$ cat src/rtl/pipeline_branch_sequencer_if.sv
// Decode-side bundle between the pipeline controller and the branch sequencer.
// The controller side uses master; the sequencer uses slave.
interface pipeline_branch_sequencer_if #(
  parameter int COUNT_WIDTH = 32
);
  logic                   jump_start;
  logic                   flush;
  logic                   ex_mem_read;
  logic [4:0]             ex_rd;
  logic [4:0]             id_rs1;
  logic [4:0]             id_rs2;
  logic                   id_uses_rs1;
  logic                   id_uses_rs2;
  logic                   data_mem_wait;
  logic [1:0]             branch_status;
  logic                   want_stall;
  logic                   fetch_squash;
  logic [COUNT_WIDTH-1:0] stall_cycles;

  modport master (
    output jump_start, flush, ex_mem_read, ex_rd, id_rs1, id_rs2,
           id_uses_rs1, id_uses_rs2, data_mem_wait,
    input  branch_status, want_stall, fetch_squash, stall_cycles
  );

  modport slave (
    input  jump_start, flush, ex_mem_read, ex_rd, id_rs1, id_rs2,
           id_uses_rs1, id_uses_rs2, data_mem_wait,
    output branch_status, want_stall, fetch_squash, stall_cycles
  );
endinterface

$ cat src/rtl/pipeline_branch_sequencer.sv
// Steps a control-flow instruction through WAIT/REDIRECT, raises load-use and
// memory-wait stalls in IDLE, and keeps a saturating stall-cycle counter.
module pipeline_branch_sequencer #(
  parameter int JUMP_LATENCY = 2,
  parameter int COUNT_WIDTH  = 32
) (
  input  logic                          i_clock,
  input  logic                          i_reset,
  pipeline_branch_sequencer_if.slave    bus
);

  // State encoding doubles as branch_status: bit0 = PC update, bit1 = decode advance.
  typedef enum logic [1:0] {
    S_IDLE     = 2'b00,
    S_WAIT     = 2'b10,
    S_REDIRECT = 2'b01
  } state_t;

  localparam logic [3:0] LP_LOAD = 4'(JUMP_LATENCY - 1);

  state_t                 r_state;
  logic [3:0]             r_cnt;
  logic                   r_fetch_squash;
  logic [COUNT_WIDTH-1:0] r_stall_cycles;

  logic w_hazard;
  logic w_want_stall;

  assign w_hazard = bus.ex_mem_read && (bus.ex_rd != 5'd0) &&
                    ((bus.id_uses_rs1 && (bus.id_rs1 == bus.ex_rd)) ||
                     (bus.id_uses_rs2 && (bus.id_rs2 == bus.ex_rd)));

  // Stalling mid-sequence would let the controller override break the redirect.
  assign w_want_stall = (r_state == S_IDLE) && !i_reset &&
                        (w_hazard || bus.data_mem_wait);

  always_ff @(posedge i_clock) begin
    if (i_reset) begin
      r_state        <= S_IDLE;
      r_cnt          <= 4'd0;
      r_fetch_squash <= 1'b0;
      r_stall_cycles <= '0;
    end else begin
      if (w_want_stall && (r_stall_cycles != {COUNT_WIDTH{1'b1}})) begin
        r_stall_cycles <= r_stall_cycles + 1'b1;
      end

      if (bus.flush) begin
        r_state        <= S_IDLE;
        r_cnt          <= 4'd0;
        r_fetch_squash <= 1'b0;
      end else begin
        case (r_state)
          S_IDLE: begin
            if (bus.jump_start) begin
              r_state        <= S_WAIT;
              r_cnt          <= LP_LOAD;
              r_fetch_squash <= 1'b1;
            end
          end
          S_WAIT: begin
            if (r_cnt == 4'd0) begin
              r_state <= S_REDIRECT;
            end else begin
              r_cnt <= r_cnt - 4'd1;
            end
          end
          S_REDIRECT: begin
            r_state        <= S_IDLE;
            r_fetch_squash <= 1'b0;
          end
          default: begin
            r_state        <= S_IDLE;
            r_cnt          <= 4'd0;
            r_fetch_squash <= 1'b0;
          end
        endcase
      end
    end
  end

  assign bus.branch_status = r_state;
  assign bus.fetch_squash  = r_fetch_squash;
  assign bus.want_stall    = w_want_stall;
  assign bus.stall_cycles  = r_stall_cycles;

endmodule

$ cat src/flat_wrapper.sv
// flat-port wrapper written by rule: the top's interface ports become plain ports
module pipeline_branch_sequencer_flat 
#(
  parameter int JUMP_LATENCY = 2,
  parameter int COUNT_WIDTH  = 32
)
  (i_clock, i_reset, bus_jump_start, bus_flush, bus_ex_mem_read, bus_ex_rd, bus_id_rs1, bus_id_rs2, bus_id_uses_rs1, bus_id_uses_rs2, bus_data_mem_wait, bus_branch_status, bus_want_stall, bus_fetch_squash, bus_stall_cycles);
  pipeline_branch_sequencer_if #(.COUNT_WIDTH(COUNT_WIDTH)) bus_i ();
  input  logic i_clock;
  input  logic i_reset;
  input wire logic [$bits(bus_i.jump_start)-1:0] bus_jump_start;
  input wire logic [$bits(bus_i.flush)-1:0] bus_flush;
  input wire logic [$bits(bus_i.ex_mem_read)-1:0] bus_ex_mem_read;
  input wire logic [$bits(bus_i.ex_rd)-1:0] bus_ex_rd;
  input wire logic [$bits(bus_i.id_rs1)-1:0] bus_id_rs1;
  input wire logic [$bits(bus_i.id_rs2)-1:0] bus_id_rs2;
  input wire logic [$bits(bus_i.id_uses_rs1)-1:0] bus_id_uses_rs1;
  input wire logic [$bits(bus_i.id_uses_rs2)-1:0] bus_id_uses_rs2;
  input wire logic [$bits(bus_i.data_mem_wait)-1:0] bus_data_mem_wait;
  output wire logic [$bits(bus_i.branch_status)-1:0] bus_branch_status;
  output wire logic [$bits(bus_i.want_stall)-1:0] bus_want_stall;
  output wire logic [$bits(bus_i.fetch_squash)-1:0] bus_fetch_squash;
  output wire logic [$bits(bus_i.stall_cycles)-1:0] bus_stall_cycles;
  assign bus_i.jump_start = bus_jump_start;
  assign bus_i.flush = bus_flush;
  assign bus_i.ex_mem_read = bus_ex_mem_read;
  assign bus_i.ex_rd = bus_ex_rd;
  assign bus_i.id_rs1 = bus_id_rs1;
  assign bus_i.id_rs2 = bus_id_rs2;
  assign bus_i.id_uses_rs1 = bus_id_uses_rs1;
  assign bus_i.id_uses_rs2 = bus_id_uses_rs2;
  assign bus_i.data_mem_wait = bus_data_mem_wait;
  assign bus_branch_status = bus_i.branch_status;
  assign bus_want_stall = bus_i.want_stall;
  assign bus_fetch_squash = bus_i.fetch_squash;
  assign bus_stall_cycles = bus_i.stall_cycles;
  pipeline_branch_sequencer #(.JUMP_LATENCY(JUMP_LATENCY), .COUNT_WIDTH(COUNT_WIDTH)) u_core (.i_clock(i_clock), .i_reset(i_reset), .bus(bus_i));
endmodule
$ cat config.mk
export PLATFORM = asap7
export DESIGN_NAME = pipeline_branch_sequencer_flat
export DESIGN_NICKNAME = d
export VERILOG_FILES = /design/src/rtl/pipeline_branch_sequencer_if.sv /design/src/rtl/pipeline_branch_sequencer.sv /design/src/flat_wrapper.sv
export SDC_FILE = /design/constraint.sdc
export NUM_CORES = 1
export LEC_CHECK = 0
export BUFFER_PORTS_ARGS = -buffer_cell BUFx2_ASAP7_75t_R
export CAP_MARGIN = 20
export CORE_MARGIN = 1
export CORE_UTILIZATION = 30
export CORNER = BC
export CTS_CLUSTER_DIAMETER = 40
export DETAILED_ROUTE_END_ITERATION = 8
export MAX_ROUTING_LAYER = M5
export PLACE_DENSITY = 0.51
export RECOVER_POWER = 25
export SYNTH_ARGS = -nofsm -noshare
export SYNTH_HDL_FRONTEND = slang
export SYNTH_SLANG_ARGS = --single-unit
$ cat constraint.sdc
# times in ps, capacitances in fF
create_clock -name i_clock -period 310 [get_ports i_clock]
set_input_delay 62 -clock i_clock [delete_from_list [all_inputs] [get_ports i_clock]]
set_output_delay 62 -clock i_clock [all_outputs]
set_load 2 [all_outputs]
==> results of run 1 <==
## critical path: stages, from the launching register on
cell	delay, ps
DFFHQNx1	54
OR5x2	49
OR3x1	27
OR3x2	34
AND3x2	38
AO221x1	34
AOI21x1	10
## routing by layer
layer  global-route usage  vias up  part of all wire
M6                      -        0                 0
M7                      -        -                 0
M1                      -     1001                 -
M2                 0.1235     1239              0.41
M5                0.01941        0             0.037
M3                 0.1027      101              0.46
M4                0.02565       27             0.082
## cell usage after synthesis
| cell type | number |
|---|---|
| NOR2x1 | 7 |
| XNOR2x2 | 14 |
| DFFHQNx1 | 39 |
| AND3x1 | 20 |
| AOI221x1 | 3 |
| OA22x2 | 1 |
| AO32x1 | 1 |
| BUFx6f | 3 |
| NAND3x2 | 1 |
| AO21x1 | 13 |
| OR5x1 | 2 |
| OR3x2 | 1 |
| BUFx4f | 1 |
| AND3x2 | 1 |
| AOI211x1 | 4 |
| AO221x1 | 3 |
| NAND2x1 | 7 |
| OA21x2 | 15 |
| AND2x2 | 9 |
| OR2x2 | 4 |
| OR5x2 | 1 |
| OA211x2 | 5 |
| AND5x1 | 2 |
| AOI21x1 | 7 |
| OR3x1 | 15 |
| OAI21x1 | 2 |
| BUFx2 | 5 |
| OR4x1 | 13 |
| AND4x1 | 8 |
| INVx1 | 42 |
| NOR3x1 | 4 |
## final timing paths
| path | end | depth (start not counted) | slack (ps) |
|---|---|---|---|
| min | u_core.r_cnt[1]$_SDFFE_PP0P_ | 2 | 28 |
| max | u_core.bus.stall_cycles[11]$_SDFFE_PP0P_ | 6 | 48 |
| min reg2reg | u_core.bus.stall_cycles[31]$_SDFFE_PP0P_ | 1 | 40 |
| max reg2reg | u_core.bus.stall_cycles[11]$_SDFFE_PP0P_ | 6 | 48 |
## flip-flops by register name, summed over array words and instances (netlist names)
name and cells:
u_core.bus.stall_cycles 32, u_core.r_cnt 4, u_core.bus.branch_status 2, u_core.bus.fetch_squash 1
## kinds of logic after synthesis
family | synth area share
XOR/XNOR | 0.07019
flip-flops | 0.3555
AND/OR/NAND/NOR | 0.2908
AO/OA/AOI/OAI | 0.1974
buffers and inverters | 0.08614
## where the power goes
group | switching [mW] | total (mW) | internal, mW
sequential | 0.00237 | 0.192 | 0.190
clock | 0.0632 | 0.115 | 0.0518
combinational | 0.0207 | 0.0425 | 0.0218
## final cells by class
class	instances	area share
multi-input combinational	163	0.4645
sequential	39	0.2958
timing repair buffer	61	0.1164
tap	74	0.05612
inverter	42	0.04778
clock buffer	8	0.01934
## per-stage QoR
stage	cells	utilization
5_1_grt	387	0.3751
2_1_floorplan	253	-
6_report	387	0.3751
4_1_cts	387	0.3752
3_3_place_gp	379	0.3680
3_5_place_dp	379	0.3680
## layout by cell type (no fill, tap or decap), drive strengths merged
| master | count |
|---|---|
| AOI221 | 3 |
| XNOR2 | 14 |
| AND4 | 8 |
| AO32 | 1 |
| OA211 | 5 |
| AND2 | 9 |
| AOI211 | 4 |
| OAI21 | 2 |
| NAND2 | 7 |
| AND3 | 21 |
| NOR2 | 7 |
| NOR3 | 4 |
| NAND3 | 1 |
| AO221 | 3 |
| OR5 | 3 |
| OR2 | 4 |
| INV | 42 |
| AND5 | 2 |
| OR3 | 16 |
| DFFHQN | 39 |
| OA21 | 15 |
| AOI21 | 7 |
| AO21 | 13 |
| BUF | 69 |
| OR4 | 13 |
| OA22 | 1 |
==> run metrics, run 1 <==
PortBufs 58; ANT cells 0; area grow syn2layout 20.19%; Post-Syn Area 31.99 um2; sequential cell area 11.37 um2; Clock Skew 3.836 ps; Clock transition at path regs 27 ps; Total Power roughly 0.35 mW; setup violators final 0; Synth area leader DFFHQNx1; cts bufs inserted 5; synthesized area per cell 0.1264 um2; grt total ovfl 0; final hold violations 0; Worst VDD drop 2.172 mV; final wirelength 671 um; initial core utilization 0.3121; distinct cell type count after synthesis 31; wire per inst 1.734 um; final net count about 340; die area ~150 um2; final setup margin 47.87 ps; relative slew slack 0.7737; Mapped Nets 276; post-synthesis instance total between 200 and 300; Post-CTS Hold Buffers 0; RSZ-0062 raised after global routing no; Routed M2 length roughly 280 um; First DRT Iteration DRCs 58; pre-CTS WS around 35 ps; Final min period 262.1 ps; filler instances 548; number of global-route vias before repair approximately 2300; setup TNS 0 ps; total clock sinks 39; Post-DP Area between 30 and 40 um2; Max Clk Rate 3815 MHz; HP Class in -> reg; r2r startpoint u_core.bus.stall_cycles[0]$_SDFFE_PP0P_; Final HPWL DP 516.3 um; global-route wire length before repair 1.078 mm; hold_sp bus_flush; Max Cap Violations 0; status complete, no violations; TritonCTS clock tree done; P per Cell Area 9103 nW/um2; final non-filler cell area 38.45 um2; worst-case clock buffer depth 2; worst-path fanout max 22; Clock Latency Late Sink 40 ps; routability congestion estimate 0.5626; I/O pin count roughly 60; leakage power 23.56 nW; yosys warns 1; share of cells above drive strength 1 0.3866; TritonRoute pass-1 iters 3; final period utilization 0.8456; vias per cell 6.119; num rows 37; Die Wd 12.33 um; largest cells by area after synthesis DFFHQNx1, XNOR2x2, INVx1, AND3x1, OA21x2; CP arrival between 200 and 300 ps; M3 WL post-DR 311 um; post-CTS setup buffer count 0; top cell type's share of synthesized area 0.3555; WS Path Type reg -> reg; sequential area share after synthesis 0.3555; DRT antenna net count 0; hold_ws 28.00 ps; CTS H-tree lvls 2; worst slew pin tran slightly above 70 ps; worst setup path start u_core.bus.stall_cycles[0]$_SDFFE_PP0P_; Worst Setup Start Kind flop; nature of the critical path endpoint flop; die height 12.33 um; Slew Viols, Final 0; Core ar. 102.5 um2; M4 WL 55 um; Root Buffer BUFx2; largest net degree at the start of global routing 23; flops & latches, synth 39; Vias 2368; DRC 0; area of the multi-input gates 17.86 um2; Crit path required time between 300 and 400 ps; Overall Global Routing Usage 0.07184; # resized after CTS 0
Power figures use the tool's default switching activity.
==> inputs of run 2 (changes only) <==
Settings changed: PLACE_DENSITY 0.51 to 0.53.
Clock period 310 ps to 210 ps, I/O delays scaled along.
==> run metrics, run 2 (synthesis gave the netlist of run 1 again) <==
routability congestion estimate 0.6010 (was 0.5626); worst-case clock buffer depth 2 (unchanged); Endpoint, Worst Hold u_core.r_cnt[1]$_SDFFE_PP0P_ (unchanged); TritonRoute pass-1 iters 3 (unchanged); Final min period 226.5 ps (was 262.1 ps); DRC 0 (unchanged); I/O pin count 59 (unchanged); TritonCTS clock tree done (unchanged); R2R depth 7 (was 6); HP Class in -> reg (unchanged); cts bufs inserted 5 (unchanged); M4 WL 56 um (was 55 um); Crit path required time 242 ps (was 341 ps); hold path depth 2 (unchanged); Worst VDD drop 3.168 mV (was 2.172 mV); nature of the critical path endpoint flop (unchanged); largest net degree at the start of global routing 19 (was 23); final hold violations 0 (unchanged); WS Path Type reg -> reg (unchanged); setup TNS -341.7 ps (was 0 ps); Clock transition at path regs 27 ps (about the same); filler instances 550 (was 548); global-route wire length before repair 1.140 mm (was 1.078 mm); Clock Latency Late Sink 40 ps (about the same); share of cells above drive strength 1 0.5066 (was 0.3866); Max Cap Violations 0 (unchanged); max reg flops 32 (unchanged); hold_ws 8.252 ps (was 28.00 ps); final setup margin -16.52 ps (was 47.87 ps); leakage power 33.27 nW (was 23.56 nW); Vias 2672 (was 2368); violated checks setup timing; DP Cell Count 438 (was 379); worst-path fanout max 7 (was 22); sequential cell area 11.39 um2 (was 11.37 um2); Slew Viols, Final 0 (unchanged); Worst Setup Start Kind flop (unchanged); final period utilization 1.079 (was 0.8456); uppermost layer routed M5 (unchanged); RR Endpoint u_core.bus.stall_cycles[16]$_SDFFE_PP0P_ (was u_core.bus.stall_cycles[11]$_SDFFE_PP0P_); Clock Skew 3.480 ps (was 3.836 ps); area of the multi-input gates 18.40 um2 (was 17.86 um2); Post-DP Area 43.19 um2 (was 37.72 um2); utilization after layout 0.4405 (was 0.3751); CTS H-tree lvls 2 (unchanged); Final HPWL DP 566.5 um (was 516.3 um); final net count 401 (was 335); ANT cells 0 (unchanged); die height 12.33 um (unchanged); pre-CTS WS -25.86 ps (was 35.31 ps); area grow syn2layout 41.16% (was 20.19%); wire per inst 1.561 um (was 1.734 um); CP arrival 258 ps (was 293 ps); relative slew slack 0.8472 (was 0.7737); DRT antenna net count 0 (unchanged); die area 151.9 um2 (unchanged); Die Wd 12.33 um (unchanged); final non-filler cell area 45.15 um2 (was 38.45 um2); hold_sp bus_flush (unchanged); Non-Filler Instances 453 (was 387); total clock sinks 39 (unchanged); r2r startpoint u_core.bus.stall_cycles[4]$_SDFFE_PP0P_ (was u_core.bus.stall_cycles[0]$_SDFFE_PP0P_); Max Clk Rate 4415 MHz (was 3815 MHz); M3 WL post-DR 324 um (was 311 um); num rows 37 (unchanged); P per Cell Area 11480 nW/um2 (was 9103 nW/um2); vias per cell 5.898 (was 6.119); grt total ovfl 0 (unchanged); setup violators final 31 (was 0); initial core utilization 0.3121 (unchanged); commonest cells after routing, fill and taps aside BUFx2, BUFx3, INVx1 (was BUFx2, INVx1, DFFHQNx1); RSZ-0062 raised after global routing yes (was no); PortBufs 58 (unchanged); most common library cell in the layout ignoring fill and taps BUFx2 (unchanged); final wirelength 707 um (was 671 um); number of global-route vias before repair 2612 (was 2312); First DRT Iteration DRCs 61 (was 58); Routed M2 length 297 um (was 277 um); Root Buffer BUFx2 (unchanged); worst slew pin tran 48.90 ps (was 72.43 ps); Core ar. 102.5 um2 (unchanged); Total Power 0.5183 mW (was 0.3500 mW); status complete, but fails checks (was complete, no violations); Post-CTS Hold Buffers 0 (unchanged); R2R Setup Slk -17 ps (was 48 ps); Overall Global Routing Usage 0.07519 (was 0.07184)
[run 2: what timing repair did]
| action | CTS | global route |
|---|---|---|
| gates cloned | 0 | 0 |
| pin swaps | 19 | 4 |
| setup buffers | 6 | 1 |
| resized for setup | 7 | 3 |
| endpoints found under the setup margin | 29 | 32 |
[run 2: worst max path at each step]
stage	from	end	cells past startpoint
floorplan	u_core.bus.stall_cycles[0]$_SDFFE_PP0P_	u_core.bus.stall_cycles[10]$_SDFFE_PP0P_	8
global placement	bus_ex_rd[4]	u_core.bus.stall_cycles[6]$_SDFFE_PP0P_	8
detailed placement	bus_ex_rd[2]	u_core.bus.stall_cycles[6]$_SDFFE_PP0P_	8
CTS	u_core.bus.stall_cycles[4]$_SDFFE_PP0P_	u_core.bus.stall_cycles[18]$_SDFFE_PP0P_	7
global route	u_core.bus.stall_cycles[4]$_SDFFE_PP0P_	u_core.bus.stall_cycles[16]$_SDFFE_PP0P_	7
finish	u_core.bus.stall_cycles[4]$_SDFFE_PP0P_	u_core.bus.stall_cycles[16]$_SDFFE_PP0P_	7
[run 2: area by class of cell]
class	count	area share
clock buffers	8	0.01485
inverters	42	0.04068
multi-input cells	163	0.4075
flip-flops and latches	39	0.2522
well taps	74	0.04779
repair buffers	127	0.2370
[run 2: per-layer routing]
metal,up-vias,GRT usage
M1,1132,-
M3,115,0.1120
M2,1397,0.1268
M5,0,0.02132
M4,28,0.02275
M6,0,-
M7,-,-
[run 2: worst max-delay path, stage by stage, from the launching register on]
cell	delay (ps)
DFFHQNx1	43
OR5x2	43
OR3x1	26
OR3x2	33
NAND3x2	21
BUFx6f	18
OR3x1	15
AND3x1	19
[run 2: power breakdown]
| part | switching [mW] | internal (mW) |
|---|---|---|
| registers | 0.00154 | 0.281 |
| logic | 0.0360 | 0.0446 |
| clock network | 0.0942 | 0.0611 |
| total | 0.132 | 0.387 |
==> inputs of run 3 (changes only) <==
Settings changed: CORE_UTILIZATION 30 to 49, PLACE_DENSITY 0.53 to 0.77, RECOVER_POWER 25 to not set.
==> run metrics, run 3 (synthesis gave the netlist of run 1 again) <==
status complete, but fails checks (unchanged); violated checks setup timing (unchanged); final hold violations 0 (unchanged); routability congestion estimate 0.6042 (was 0.6010); nature of the critical path endpoint flop (unchanged); leakage power 32.51 nW (was 33.27 nW); Max Clk Rate 4468 MHz (was 4415 MHz); most common library cell in the layout ignoring fill and taps BUFx3 (was BUFx2); Final min period 223.8 ps (was 226.5 ps); final net count 396 (was 401); GR peak layer M2 (unchanged); Die Wd 10.08 um (was 12.33 um); Vias 2768 (was 2672); Core ar. 63.00 um2 (was 102.5 um2); area grow syn2layout 37.83% (was 41.16%); area of the multi-input gates 18.37 um2 (was 18.40 um2); num rows 29 (was 37); HP Class in -> reg (unchanged); worst slew pin tran 45.07 ps (was 48.90 ps); DRC 0 (unchanged); DRT antenna net count 0 (unchanged); setup violators final 28 (was 31); Clock transition at path regs 25 ps (was 27 ps); P per Cell Area 11970 nW/um2 (was 11480 nW/um2); sequential cell area 11.39 um2 (unchanged); Clock Latency Late Sink 40 ps (about the same); cts bufs inserted 5 (unchanged); grt total ovfl 0 (unchanged); utilization after layout 0.6998 (was 0.4405); die height 10.08 um (was 12.33 um); Non-Filler Instances 432 (was 453); First DRT Iteration DRCs 18 (was 61); PortBufs 58 (unchanged); share of cells above drive strength 1 0.4973 (was 0.5066); worst-path fanout max 8 (was 7); Max Cap Violations 0 (unchanged); initial core utilization 0.5078 (was 0.3121); RSZ-0062 raised after global routing yes (unchanged); relative slew slack 0.8592 (was 0.8472); ANT cells 0 (unchanged); M4 usage 0.04015 (was 0.02275); filler instances 314 (was 550); Root Buffer BUFx2 (unchanged); total clock sinks 39 (unchanged); M3 Resource Use GR 0.1651 (was 0.1120); number of global-route vias before repair 2633 (was 2612); max reg flops 32 (unchanged); Clock Skew 4.389 ps (was 3.480 ps); DP Cell Count 419 (was 438); Crit path required time 242 ps (about the same); Post-CTS Hold Buffers 0 (unchanged); WS Path Type reg -> reg (unchanged); Final HPWL DP 525.5 um (was 566.5 um); R2R depth 7 (unchanged); Worst VDD drop 3.765 mV (was 3.168 mV); hold path depth 2 (unchanged); Overall Global Routing Usage 0.1084 (was 0.07519); CTS H-tree lvls 2 (unchanged); worst-case clock buffer depth 2 (unchanged); TritonCTS clock tree done (unchanged); final wirelength 673 um (was 707 um); Worst Setup Start Kind flop (unchanged); GR Layer Usage M2 0.1747 (was 0.1268); commonest cells after routing, fill and taps aside BUFx3, BUFx2, INVx1 (was BUFx2, BUFx3, INVx1); I/O pin count 59 (unchanged); CP arrival 256 ps (was 258 ps); final setup margin -13.81 ps (was -16.52 ps); die area 101.6 um2 (was 151.9 um2); global-route wire length before repair 1.092 mm (was 1.140 mm); TritonRoute pass-1 iters 2 (was 3); vias per cell 6.407 (was 5.898); final period utilization 1.066 (was 1.079); Slew Viols, Final 0 (unchanged); largest net degree at the start of global routing 22 (was 19); wire per inst 1.558 um (was 1.561 um)
run 3: worst paths after layout:
check / from / end / slack, ps
worst min-delay path: bus_flush / u_core.r_cnt[1]$_SDFFE_PP0P_ / 10
worst max-delay path: u_core.bus.stall_cycles[28]$_SDFFE_PP0P_ / u_core.bus.stall_cycles[22]$_SDFFE_PP0P_ / -14
worst min register to register: u_core.r_cnt[3]$_SDFFE_PP0P_ / u_core.r_cnt[3]$_SDFFE_PP0P_ / 42
worst max register to register: u_core.bus.stall_cycles[28]$_SDFFE_PP0P_ / u_core.bus.stall_cycles[22]$_SDFFE_PP0P_ / -14
run 3: layer usage:
layer,wire (um),share of wire,up-vias
M2,255,0.38,1460
M7,0,0,-
M3,319,0.47,154
M6,0,0,0
M5,28,0.042,0
M1,-,-,1123
M4,69,0.10,31
run 3: what timing repair did:
| action | in CTS | in global routing |
|---|---|---|
| gates cloned | 0 | 0 |
| pin swaps | 14 | 7 |
| setup buffers | 5 | 0 |
| gates resized for setup | 5 | 5 |
| endpoints found under the setup margin | 29 | 32 |
run 3: report_power, final:
group | internal (mW) | leakage (nW) | switching [mW]
sequential | 0.281 | 6.47 | 0.00159
clock | 0.0762 | 0.533 | 0.0912
combinational | 0.0419 | 25.5 | 0.0357
total | 0.399 | 32.5 | 0.129
run 3: final cells by class:
cell class | count | area share
clock buffers | 8 | 0.01687
inverters | 42 | 0.04167
multi-input cells | 163 | 0.4167
flip-flops and latches | 39 | 0.2583
well taps | 58 | 0.03836
repair buffers | 122 | 0.2282
run 3: through the flow:
stage                     instance area (um2)  hold WS [ps]  total power, mW  setup TNS (ps)  setup WS, ps
after floorplan                         32.00         37.26           0.3439          -895.0        -39.71
after global placement                  42.28         41.26           0.3678          -560.1        -26.37
after detailed placement                42.28         41.99           0.3684          -614.9        -28.18
after CTS                               43.86         9.808           0.5270          -169.7        -11.87
after global routing                    44.09         8.074           0.5388          -348.2        -18.28
final                                   44.09         10.06           0.5275          -217.5        -13.81
run 3: critical path, cell delays in order (launching register included):
cell,delay [ps]
DFFHQNx1,42
OR5x1,37
OR4x1,28
OR3x2,32
NAND3x2,23
BUFx6f,19
OR3x1,16
AND3x1,19
